===== src/rtl/dmem_arb_pkg.sv =====
// Shared types and constants for the two-master data-memory arbiter.
package dmem_arb_pkg;

  // Arbiter FSM: IDLE accepts a request, BUSY performs the single memory cycle.
  typedef enum logic {
    StIdle = 1'b0,
    StBusy = 1'b1
  } state_e;

  // Master index: 0 = core data port, 1 = debug/DMA port.
  typedef logic master_idx_t;

  // Default RAM window, compared against addr[31:28].
  localparam logic [3:0] RamRegionDefault = 4'h8;

  // One latched access as presented by the winning master.
  typedef struct packed {
    logic        we;
    logic [31:0] addr;
    logic [31:0] wdata;
    logic [3:0]  wmask;
  } mem_req_t;

  // True when the address falls inside the RAM window.
  function automatic logic addr_in_region(input logic [31:0] addr, input logic [3:0] region);
    return addr[31:28] == region;
  endfunction

endpackage


===== src/rtl/rr_arbiter2.sv =====
// Two-way round-robin selector: turns a request pair plus a priority pointer
// into a one-hot (or empty) grant. Purely combinational; the pointer register
// lives in the parent.
module rr_arbiter2
  import dmem_arb_pkg::*;
(
  input  logic [1:0]  req,
  input  master_idx_t prio,  // master that wins a tie
  output logic [1:0]  gnt
);

  // A lone requester always wins; the pointer only breaks ties.
  always_comb begin
    gnt = 2'b00;
    unique case (req)
      2'b01:   gnt = 2'b01;
      2'b10:   gnt = 2'b10;
      2'b11:   gnt = prio ? 2'b10 : 2'b01;
      default: gnt = 2'b00;
    endcase
  end

endmodule


===== src/rtl/dmem_arbiter.sv =====
// Data-memory arbiter for two masters (core data port and debug/DMA port).
// One access every two cycles: grant in IDLE, memory cycle in BUSY, and a
// one-cycle rvalid pulse to the owner on the cycle after BUSY. Accesses whose
// address falls outside the RAM window write nothing and return err=1, rdata=0.
module dmem_arbiter
  import dmem_arb_pkg::*;
#(
  parameter logic [3:0]  RAM_REGION = RamRegionDefault,
  parameter int unsigned RESET_PRIO = 0
) (
  input  logic        clk,
  input  logic        reset,

  input  logic        m0_req,
  input  logic        m0_we,
  input  logic [31:0] m0_addr,
  input  logic [31:0] m0_wdata,
  input  logic [3:0]  m0_wmask,
  output logic        m0_gnt,
  output logic        m0_rvalid,
  output logic [31:0] m0_rdata,
  output logic        m0_err,

  input  logic        m1_req,
  input  logic        m1_we,
  input  logic [31:0] m1_addr,
  input  logic [31:0] m1_wdata,
  input  logic [3:0]  m1_wmask,
  output logic        m1_gnt,
  output logic        m1_rvalid,
  output logic [31:0] m1_rdata,
  output logic        m1_err,

  output logic [3:0]  mem_we,
  output logic [31:0] mem_addr,
  output logic [31:0] mem_wdata,
  input  logic [31:0] mem_rdata
);

  localparam master_idx_t ResetPrio = master_idx_t'(RESET_PRIO != 0);

  state_e      state_q, state_d;
  master_idx_t prio_q, prio_d;
  master_idx_t owner_q;
  mem_req_t    req_q, sel_req;

  logic [1:0]  arb_gnt;
  logic [1:0]  gnt;
  master_idx_t gnt_idx;
  logic        accept;
  logic        busy;
  logic        req_in_region;

  logic        rvalid_q;
  logic        err_q;
  logic [31:0] rdata_q;

  rr_arbiter2 u_rr_arbiter2 (
    .req  ({m1_req, m0_req}),
    .prio (prio_q),
    .gnt  (arb_gnt)
  );

  assign busy          = (state_q == StBusy);
  assign req_in_region = addr_in_region(req_q.addr, RAM_REGION);

  // The state register already reads IDLE while reset is held, so reset must
  // mask the combinational grant explicitly.
  assign gnt     = (!busy && !reset) ? arb_gnt : 2'b00;
  assign accept  = |gnt;
  assign gnt_idx = gnt[1];
  assign m0_gnt  = gnt[0];
  assign m1_gnt  = gnt[1];

  // Select the winning master's access fields for latching.
  always_comb begin
    sel_req.we    = m0_we;
    sel_req.addr  = m0_addr;
    sel_req.wdata = m0_wdata;
    sel_req.wmask = m0_wmask;
    if (gnt_idx) begin
      sel_req.we    = m1_we;
      sel_req.addr  = m1_addr;
      sel_req.wdata = m1_wdata;
      sel_req.wmask = m1_wmask;
    end
  end

  // Next state and priority pointer: the master just granted drops to lowest.
  always_comb begin
    state_d = state_q;
    prio_d  = prio_q;
    unique case (state_q)
      StIdle: begin
        if (accept) begin
          state_d = StBusy;
          prio_d  = ~gnt_idx;
        end
      end
      StBusy:  state_d = StIdle;
      default: state_d = StIdle;
    endcase
  end

  // FSM state and round-robin pointer.
  always_ff @(posedge clk or posedge reset) begin
    if (reset) begin
      state_q <= StIdle;
      prio_q  <= ResetPrio;
    end else begin
      state_q <= state_d;
      prio_q  <= prio_d;
    end
  end

  // Capture the granted access; held afterwards so mem_addr/mem_wdata stay put in IDLE.
  always_ff @(posedge clk or posedge reset) begin
    if (reset) begin
      req_q   <= '0;
      owner_q <= 1'b0;
    end else if (accept) begin
      req_q   <= sel_req;
      owner_q <= gnt_idx;
    end
  end

  // Register the completion at the end of BUSY; owner_q is still valid in the
  // rvalid cycle because a new grant only overwrites it at the following edge.
  always_ff @(posedge clk or posedge reset) begin
    if (reset) begin
      rvalid_q <= 1'b0;
      rdata_q  <= '0;
      err_q    <= 1'b0;
    end else begin
      rvalid_q <= busy;
      if (busy) begin
        rdata_q <= req_in_region ? mem_rdata : 32'h0;
        err_q   <= !req_in_region;
      end
    end
  end

  // Memory port: only BUSY may write, and never outside the RAM window.
  assign mem_addr  = req_q.addr;
  assign mem_wdata = req_q.wdata;
  assign mem_we    = (busy && req_q.we && req_in_region) ? req_q.wmask : 4'b0000;

  // Response fan-out; non-owners see zeros.
  assign m0_rvalid = rvalid_q && (owner_q == 1'b0);
  assign m1_rvalid = rvalid_q && (owner_q == 1'b1);
  assign m0_rdata  = m0_rvalid ? rdata_q : 32'h0;
  assign m1_rdata  = m1_rvalid ? rdata_q : 32'h0;
  assign m0_err    = m0_rvalid && err_q;
  assign m1_err    = m1_rvalid && err_q;

  // Arbitration contract.
  gnt_onehot_a: assert property (@(posedge clk) disable iff (reset) $onehot0(gnt));
  busy_once_a:  assert property (@(posedge clk) disable iff (reset) busy |=> !busy);
  no_gnt_busy_a: assert property (@(posedge clk) disable iff (reset) busy |-> (gnt == 2'b00));
  we_busy_a:    assert property (@(posedge clk) disable iff (reset) !busy |-> (mem_we == 4'b0000));

endmodule


===== config.mk =====
export PLATFORM = asap7
export DESIGN_NAME = dmem_arbiter
export DESIGN_NICKNAME = d
export VERILOG_FILES = /design/src/rtl/dmem_arb_pkg.sv /design/src/rtl/rr_arbiter2.sv /design/src/rtl/dmem_arbiter.sv
export SDC_FILE = /design/constraint.sdc
export NUM_CORES = 1
export LEC_CHECK = 0
export ABC_AREA = 1
export BUFFER_PORTS_ARGS = -buffer_cell BUFx2_ASAP7_75t_R
export CAP_MARGIN = 15
export CELL_PAD_IN_SITES_DETAIL_PLACEMENT = 2
export CELL_PAD_IN_SITES_GLOBAL_PLACEMENT = 2
export CORE_MARGIN = 0.5
export CORE_UTILIZATION = 28
export CORNER = WC
export CTS_BUF_LIST = BUFx8_ASAP7_75t_R
export CTS_CLUSTER_SIZE = 30
export DETAILED_ROUTE_END_ITERATION = 10
export GPL_TIMING_DRIVEN = 0
export PLACE_DENSITY_LB_ADDON = 0.1
export SLEW_MARGIN = 20
export SYNTH_ARGS = -nofsm -noshare
export SYNTH_HDL_FRONTEND = slang
export SYNTH_SLANG_ARGS = --single-unit

===== constraint.sdc =====
# times in ps, capacitances in fF
create_clock -name clk -period 540 [get_ports clk]
set_input_delay 27 -clock clk [delete_from_list [all_inputs] [get_ports clk]]
set_output_delay 27 -clock clk [all_outputs]
set_load 10 [all_outputs]

==> results list, run 1 <==
- Run status: complete, no violations
* Avg Cell Area, Syn: approximately 0.11 um2
* GR Util All Layers: about a tenth
- The area growth from synthesis to layout is 42.23%.
* Number of I/O port buffers: about 310
* Die area: 434.5 um2
* Worst IR drop on VDD: about 1500 uV
* Clock latency of the later-clocked register in the worst-skew pair: around 80 ps
- RSZ-0062 raised after global routing: false
* Headroom to the max-slew limit: a little under three fifths
- After detailed routing, the number of remaining DRC violations is 0.
- Top-Level Pins: roughly 310
- For the pin with the worst max-slew slack, the measured transition is roughly 140 ps.
- The clock passes through at most 2 buffers.
- Number of optimization iterations in the first detailed-route pass: 2
* Height of the die: 20.84 um
* TritonCTS clock tree: done
- The critical path goes through BUFx3, INVx3, NOR2x2, INVx4, BUFx4f, NOR2x1, BUFx2.
* Iteration-0 DRC count of the detailed router: 75
- Length of routed M3 wiring: between 1500 and 2000 um
* Number of vias per cell: roughly 5.6
- The post-route netlist has around two fifths of its cells at a drive strength greater than 1.
* Number of global-route vias before repair: 10260
* Wire per inst: approximately 1.9 um
- Post-layout util: roughly two fifths
- Wire length reported by the detailed router: roughly 3300 um
- Element type at the critical path end: primary output
* MaxCap Viol Count: 0
- The wire-length estimate of the detail-placed layout is ~2500 um.
- Measured along the x axis, the die boundary spans ~21 um.
- The highest layer touched by signal routing is M5.
- Before CTS, the worst setup slack after placement is around 26 ps.
* Post-DRT Antenna Nets: 0
- Synthesis handed over a netlist of a little over 1000 instances.
- Highest cell delay on the worst timing path: ~87 ps
- Endpoint arrival time on the critical path: approximately 470 ps
* Final cycle utilization of the critical path: 92.71%
* Fill cell count: ~2800
* Total leakage power: about 1700 nW
- The total overflow left after global routing is 0.
* Core area: just under 400 um2
* Top cells by area in the synthesized netlist: DFFASRHQNx1_ASAP7_75t_R (36%), OAI21x1_ASAP7_75t_R (18%), NAND2x1_ASAP7_75t_R (14%), INVx1_ASAP7_75t_R (11%), AND3x1_ASAP7_75t_R (8.1%)
* Clock transition at path regs: between 20 and 30 ps
- After synthesis, the largest area contributor takes up 36.44% of total cell area.
- For this run, the number of Yosys warnings is 1.
- Setup slack closes at a little under 40 ps.
- Routed length on M2: 1323 um
- Setup violations remaining at the end of the flow were counted as 0.
* Power density over the cells: between 5000 and 6000 nW/um2
- The min-delay analysis places its worst path in the category input port to register.
- Number of clock sinks: about 110
- Total inserted antenna cells: 0
- Library cell contributing the largest single delay on the critical path: DFFASRHQNx1_ASAP7_75t_R
- DFFASRHQNx1_ASAP7_75t_R takes more of the synthesized area than any other cell.
- M4 routed wirelength: between 200 and 250 um
- Between clock sinks in the finished design, the worst skew comes to around 4.1 ps.
- In this run, synthesis produced a sequential element count of 106.
- CTS built an H-tree with a depth of 3.
- Entering global routing, the biggest net connects 26 pins.
- Worst-path maximum fanout: 10
- The final max-slew violation count was 0.
* Final hold violation count: 0
- The worst setup path is of the register to primary output kind.
* Required time at the worst-slack endpoint: just over 500 ps
* Layout Nets: around 1800
- The first global-routing pass estimated about 5100 um of wire.
- Max Clock Freq: between 1.5 and 2 GHz
- Tracing the worst setup path back leads to its startpoint at busy$_DFF_PP0_.
- Hold wc startpoint: m1_wdata[3]
- For this configuration, the core starts out at a cell density of 28.31%.
* Final GP Congestion: about 0.54
- The cell sitting at the root of the clock tree is a BUFx8_ASAP7_75t_R.
* Startpoint of the most critical register-to-register path: busy$_DFF_PP0_
- The floorplan has between 70 and 80 rows.
* Synth unique cells: 16
- Fraction of the yosys area taken by sequential cells: a little over a third
- Counting the buffers created by CTS gives 9.
* Element type at the critical path start: register
- Cell area after technology mapping: 110.3 um2
- Crit path time final: ~500 ps
- Total vias in the final route: between 9000 and 10000
-- sequential cells by signal, indices dropped and copies added (netlist names) --
| register | count |
|---|---|
| mem_addr | 32 |
| rvalid_q | 1 |
| busy | 1 |
| err_q | 1 |
| prio_q | 1 |
| mem_wdata | 32 |
| rdata_q | 32 |
| owner_q | 1 |
| req_q | 5 |
-- worst max-delay path: cells and delay by family, from the launching register on --
kind                   cells  cell delay (ps)
buffers and inverters      5              228
DFF                        1               87
and+or+nand+nor            2               69
-- through the flow --
| step | power [mW] | hold slack (ps) | instances | instance area, um2 | TNS (ps) |
|---|---|---|---|---|---|
| floorplan | 0.5823 | 31.53 | 1113 | 114.9 | 0 |
| global placement | 0.6714 | 58.86 | 1570 | 141.8 | -24575 |
| detailed placement | 0.6743 | 59.61 | 1574 | 143.0 | 0 |
| CTS | 0.8125 | 0.04415 | 1742 | 156.3 | 0 |
| global route | 0.8397 | 0.3321 | 1748 | 156.8 | 0 |
| finish | 0.8057 | 3.822 | 1748 | 156.8 | 0 |
-- cell type report --
cell class / instances / area, um2 / share of cell area (%)
multi-input combinational: 498 / 48.77 / 31.10
sequential: 106 / 40.18 / 25.62
timing repair buffer: 475 / 35.58 / 22.68
inverter: 280 / 12.36 / 7.883
buffer: 123 / 9.054 / 5.773
tie: 106 / 4.636 / 2.956
tap: 146 / 4.257 / 2.715
clock buffer: 10 / 1.750 / 1.116
clock inverter: 4 / 0.2479 / 0.1580
-- cells in the mapped netlist --
library cell and count:
INVx1_ASAP7_75t_R 278, NAND2x1_ASAP7_75t_R 173, OAI21x1_ASAP7_75t_R 173, BUFx2_ASAP7_75t_R 122, DFFASRHQNx1_ASAP7_75t_R 106, AND3x1_ASAP7_75t_R 102
AND2x2_ASAP7_75t_R 34, NOR2x1_ASAP7_75t_R 9, AOI21x1_ASAP7_75t_R 3, AO21x1_ASAP7_75t_R 2, AND4x1_ASAP7_75t_R 1, BUFx3_ASAP7_75t_R 1
INVx2_ASAP7_75t_R 1, INVx3_ASAP7_75t_R 1, NOR2x2_ASAP7_75t_R 1, TIEHIx1_ASAP7_75t_R 1
-- routing by layer --
metal / up-vias / track usage (%)
M7: - / 0
M6: 0 / 0
M5: 0 / 3.434
M4: 178 / 2.528
M3: 444 / 19.01
M2: 5241 / 20.81
M1: 3979 / -
-- worst paths after layout --
| check | endpoint | slack (ps) | depth (start not counted) |
|---|---|---|---|
| setup / recovery | m1_gnt | 39 | 7 |
| hold / removal | mem_wdata[3]$_DFFE_PP0P_ | 4 | 4 |
| setup reg to reg | mem_addr[22]$_DFFE_PP0P_ | 56 | 10 |
| hold reg to reg | rdata_q[13]$_DFFE_PP0P_ | 104 | 3 |
| max in group asynchronous | req_q[1]$_DFFE_PP0P_ | 368 | 6 |
| min in group asynchronous | rdata_q[7]$_DFFE_PP0P_ | 28 | 4 |
-- what timing repair did --
| action | CTS | global route |
|---|---|---|
| endpoints found under the setup margin | 1 | 21 |
| hold buffers | 154 | 5 |
| pin swaps | 0 | 1 |
| setup buffers | 0 | 1 |
| resized for setup | 2 | 4 |
| hold endpoints to repair | 123 | 7 |
-- power by group --
part | switching (mW) | internal, mW
Clock | 0.0630 | 0.0511
Sequential | 0.0142 | 0.209
Combinational | 0.312 | 0.155
Total | 0.389 | 0.415
-- layout by cell type, fill, tap and decap left out --
cell type,instances
AND2x2_ASAP7_75t_R,34
AND3x1_ASAP7_75t_R,102
AND4x1_ASAP7_75t_R,1
AO21x1_ASAP7_75t_R,2
AOI21x1_ASAP7_75t_R,3
BUFx12f_ASAP7_75t_R,2
BUFx16f_ASAP7_75t_R,2
BUFx2_ASAP7_75t_R,589
BUFx3_ASAP7_75t_R,3
BUFx4f_ASAP7_75t_R,1
BUFx6f_ASAP7_75t_R,1
BUFx8_ASAP7_75t_R,10
DFFASRHQNx1_ASAP7_75t_R,106
INVx1_ASAP7_75t_R,278
INVx2_ASAP7_75t_R,2
INVx3_ASAP7_75t_R,1
INVx4_ASAP7_75t_R,3
NAND2x1_ASAP7_75t_R,173
NOR2x1_ASAP7_75t_R,9
NOR2x2_ASAP7_75t_R,1
OAI21x1_ASAP7_75t_R,173
TIEHIx1_ASAP7_75t_R,106
-- logic make-up (layout without fill, tap and decap cells) --
family,count (synthesis),in the layout,share of synthesized area (%)
flip-flops,106,106,36.44
buffers and inverters,403,892,19.29
AO/OA/AOI/OAI,178,178,18.78
other,1,106,0.03967
AND/OR/NAND/NOR,320,320,25.45
Note: power is estimated with default switching activity, not from simulation.
==> run 2: changes to the inputs <==
Settings changed: CELL_PAD_IN_SITES_DETAIL_PLACEMENT 2 to unset, CELL_PAD_IN_SITES_GLOBAL_PLACEMENT 2 to unset, CORE_UTILIZATION 28 to 48, MAX_ROUTING_LAYER set to M5, PLACE_DENSITY set to 0.81, PLACE_DENSITY_LB_ADDON 0.1 to unset, SETUP_SLACK_MARGIN set to 5.0.
==> run 2 against run 1 <==
Net effect: first-iteration DRC count increased by 68%; maximum frequency fell by 2.0%; largest cell class unchanged; total power down 1.3%; largest power group unchanged; setup slack worse by 10 ps; hold slack worse by 2.5 ps; critical path depth shrank 2; final cell count fell by 3.7%; highest routed layer unchanged; sequential share of layout area up 0.50 points; combinational power shrank 3%; clock-buffer cell count is 1 lower; sequential power about the same; critical endpoint unchanged; clock skew rose by 1.1 ps.
==> results list, run 2 (synthesis gave the netlist of run 1 again) <==
* Run status: complete, no violations
- Clock transition at path regs: 31 ps (+3 ps)
- Height of the die: 16.16 um (-22%)
* Required time at the worst-slack endpoint: 513 ps (about the same)
- Chip width: 16.16 um (-22%)
* Setup-violating endpoint count in the final report: 0 (unchanged)
- Residual DRC count: 0 (unchanged)
- The total wire length after detailed routing is 2723 um (-17%).
* Final Power: 0.7950 mW (-1.3%)
- The share of layout cells above drive strength 1 came to 39.48% (-1.0 points).
* Clock Skew: 5.170 ps (+1.056 ps)
- The antenna diode instance count came to 0 (unchanged).
- Layout Nets: 1742 (-1.7%)
- Worst IR drop on VDD: 1632 uV (+6.3%)
* Element type at the critical path start: register
* Fin area: 153.8 um2 (-1.9%)
- Number of global-route vias before repair: 9635 (-6.1%)
- The average vias per placed instance came to 5.815 (+3.3%).
* Worst setup slack for register-to-register paths: 68 ps (+11 ps)
* Headroom to the max-slew limit: 59.44% (+2.3 points)
* TritonCTS clock tree: done
* Number of pins with negative max-slew slack in the final report: 0 (unchanged)
- Core area: 223.7 um2 (-43%)
- The deepest clock path buffer count is 2 (unchanged).
* Post-place instance area: 142.0 um2 (-0.73%)
* Most frequent cells in the layout: BUFx2_ASAP7_75t_R (561), INVx1_ASAP7_75t_R (277), OAI21x1_ASAP7_75t_R (173), NAND2x1_ASAP7_75t_R (173)
- Global-route wire length before repair: 4382 um (-15%)
- Register-to-Register Path Depth: 8 (-2)
- Number of I/O port buffers: 311 (unchanged)
* Total vias in the final route: 9786 (-0.57%)
* MaxCap Viol Count: 0 (unchanged)
* Clock latency of the later-clocked register in the worst-skew pair: 80 ps (about the same)
- Type of the worst setup path: register to primary output
- Post-CTS setup-driven buffer insertion count: 0 (unchanged)
- Most frequent standard cell in the layout excluding fill and tap cells: BUFx2_ASAP7_75t_R
* Final hold violation count: 0 (unchanged)
* Max Clock Freq: 1.958 GHz (-2.0%)
- Setup TNS Final: 0 ps (unchanged)
* Final Instance Count excl. Fillers: 1683 (-3.7%)
* Endpoint arrival time on the critical path: 484 ps (+10 ps)
- Iteration-0 DRC count of the detailed router: 126 (+68%)
* Area growth from synthesis to layout: 39.52%
- Setup repair after global routing left no endpoint under its margin.
- Capture point of the worst reg-to-reg path: mem_addr[0]$_DFFE_PP0P_
- Post-layout worst setup margin: 29.27 ps (-10.08 ps)
- Critical path capture point: m1_gnt
- Post-DRT Antenna Nets: 0 (unchanged)
* Pin count of the biggest net entering global routing: 29 (+12%)
- Number of H-tree levels: 3 (unchanged)
* Total number of placement rows: 55 (-25%)
- The leftover overflow at the end of global routing was 0 (unchanged).
- The ratio of total power to cell area came to 5168 nW/um2 (+0.59%).
- Element type at the critical path end: primary output
* Post-layout util: 68.77% (+29 points)
* Smallest hold slack: 1.276 ps (-2.546 ps)
- The part of the cycle the worst path needs was 94.58% (+1.9 points).
- The post-placement worst setup slack came to 55.99 ps (+30.41 ps).
- The post-layout minimum cycle time was 510.7 ps (+10.08 ps).
- The final estimated routing congestion in global placement is 0.6072 (+12%).
* Half-perimeter wire length of the detailed placement result: 2054 um (-17%)
- Die area: 261.0 um2 (-40%)
* Top-Level Pins: 312 (unchanged)
* Initial core utilization: 49.29% (+21 points)
- The overall routing resource usage is 16.53% (+7.2 points).
- Startpoint of the most critical register-to-register path: busy$_DFF_PP0_
- Path category of the worst min-delay check: input port to register
- Clock tree root buffer cell: BUFx8_ASAP7_75t_R
- Number of optimization iterations in the first detailed-route pass: 4 (+2)
* Number of clock sinks: 106 (unchanged)
- Worst-path maximum fanout: 10 (unchanged)
- Transition time at the pin with the least slew margin: 129.8 ps (-7.313 ps)
- The critical path starts at prio_q$_DFFE_PP0P_.
- Wire per inst: 1.618 um (-14%)
- The static power due to leakage is 1648 nW (-2.0%).
- The cell count after placement was 1538 (-2.3%).
- Number of buffers inserted during clock tree synthesis: 9 (unchanged)
==> run 2: cell types whose count changed in the layout (fill, tap and decap cells not counted) <==
cell                      change
INVx3_ASAP7_75t_R             +3
INVx4_ASAP7_75t_R             +1
BUFx3_ASAP7_75t_R             -2
BUFx6f_ASAP7_75t_R            -1
BUFx2_ASAP7_75t_R            -28
INVx2_ASAP7_75t_R             -2
INVx5_ASAP7_75t_R             +1
CKINVDCx6p67_ASAP7_75t_R      +1
BUFx8_ASAP7_75t_R             -1
INVx1_ASAP7_75t_R             -1
==> run 2: worst min path at each step <==
stage                        from                        to  depth (start not counted)
detailed placement          reset        rvalid_q$_DFF_PP0_                          2
global placement    mem_rdata[10]   rdata_q[10]$_DFFE_PP0P_                          3
finish                m0_addr[14]  mem_addr[14]$_DFFE_PP0P_                          5
global route        mem_rdata[24]   rdata_q[24]$_DFFE_PP0P_                          4
floorplan            mem_rdata[0]    rdata_q[0]$_DFFE_PP0P_                          2
CTS                   m0_wdata[8]  mem_wdata[8]$_DFFE_PP0P_                          5
==> run 2: cell type report <==
| type | count | area, um2 |
|---|---|---|
| fillers | 1165 | 69.88 |
| multi-input cells | 498 | 48.77 |
| flip-flops and latches | 106 | 40.18 |
| repair buffers | 444 | 33.24 |
| inverters | 280 | 12.35 |
| plain buffers | 123 | 9.025 |
| tie cells | 106 | 4.636 |
| well taps | 110 | 3.208 |
| clock buffers | 9 | 1.575 |
| clock inverters | 7 | 0.8602 |
==> run 2: worst max-delay path, stage by stage (launching register included) <==
cell and delay [ps]:
DFFASRHQNx1_ASAP7_75t_R 105, INVx1_ASAP7_75t_R 38, OAI21x1_ASAP7_75t_R 73, BUFx2_ASAP7_75t_R 86
NOR2x1_ASAP7_75t_R 36, BUFx2_ASAP7_75t_R 62
==> run 2: routing by layer <==
| metal | vias up | GRT usage (%) | share of wire (%) | wire (um) |
|---|---|---|---|---|
| M7 | - | - | 0 | 0 |
| M3 | 709 | 25.60 | 48 | 1305 |
| M6 | 0 | - | 0 | 0 |
| M5 | 0 | 4.243 | 5.0 | 136 |
| M4 | 148 | 4.144 | 13 | 352 |
| M1 | 3919 | - | - | - |
| M2 | 5010 | 28.39 | 34 | 928 |
==> run 2: power breakdown <==
group | internal [mW] | switching [mW] | total (mW)
registers | 0.209 | 0.0144 | 0.223
logic | 0.146 | 0.307 | 0.454
clock network | 0.0504 | 0.0672 | 0.118
total | 0.405 | 0.388 | 0.795
==> run 2: what timing repair did <==
item | 4_1_cts | 5_1_grt
gates resized for setup | 1 | 2
setup endpoints to repair | 1 | 1
endpoints found under the hold margin | 109 | 3
pin swaps | 0 | 0
hold buffers | 126 | 3
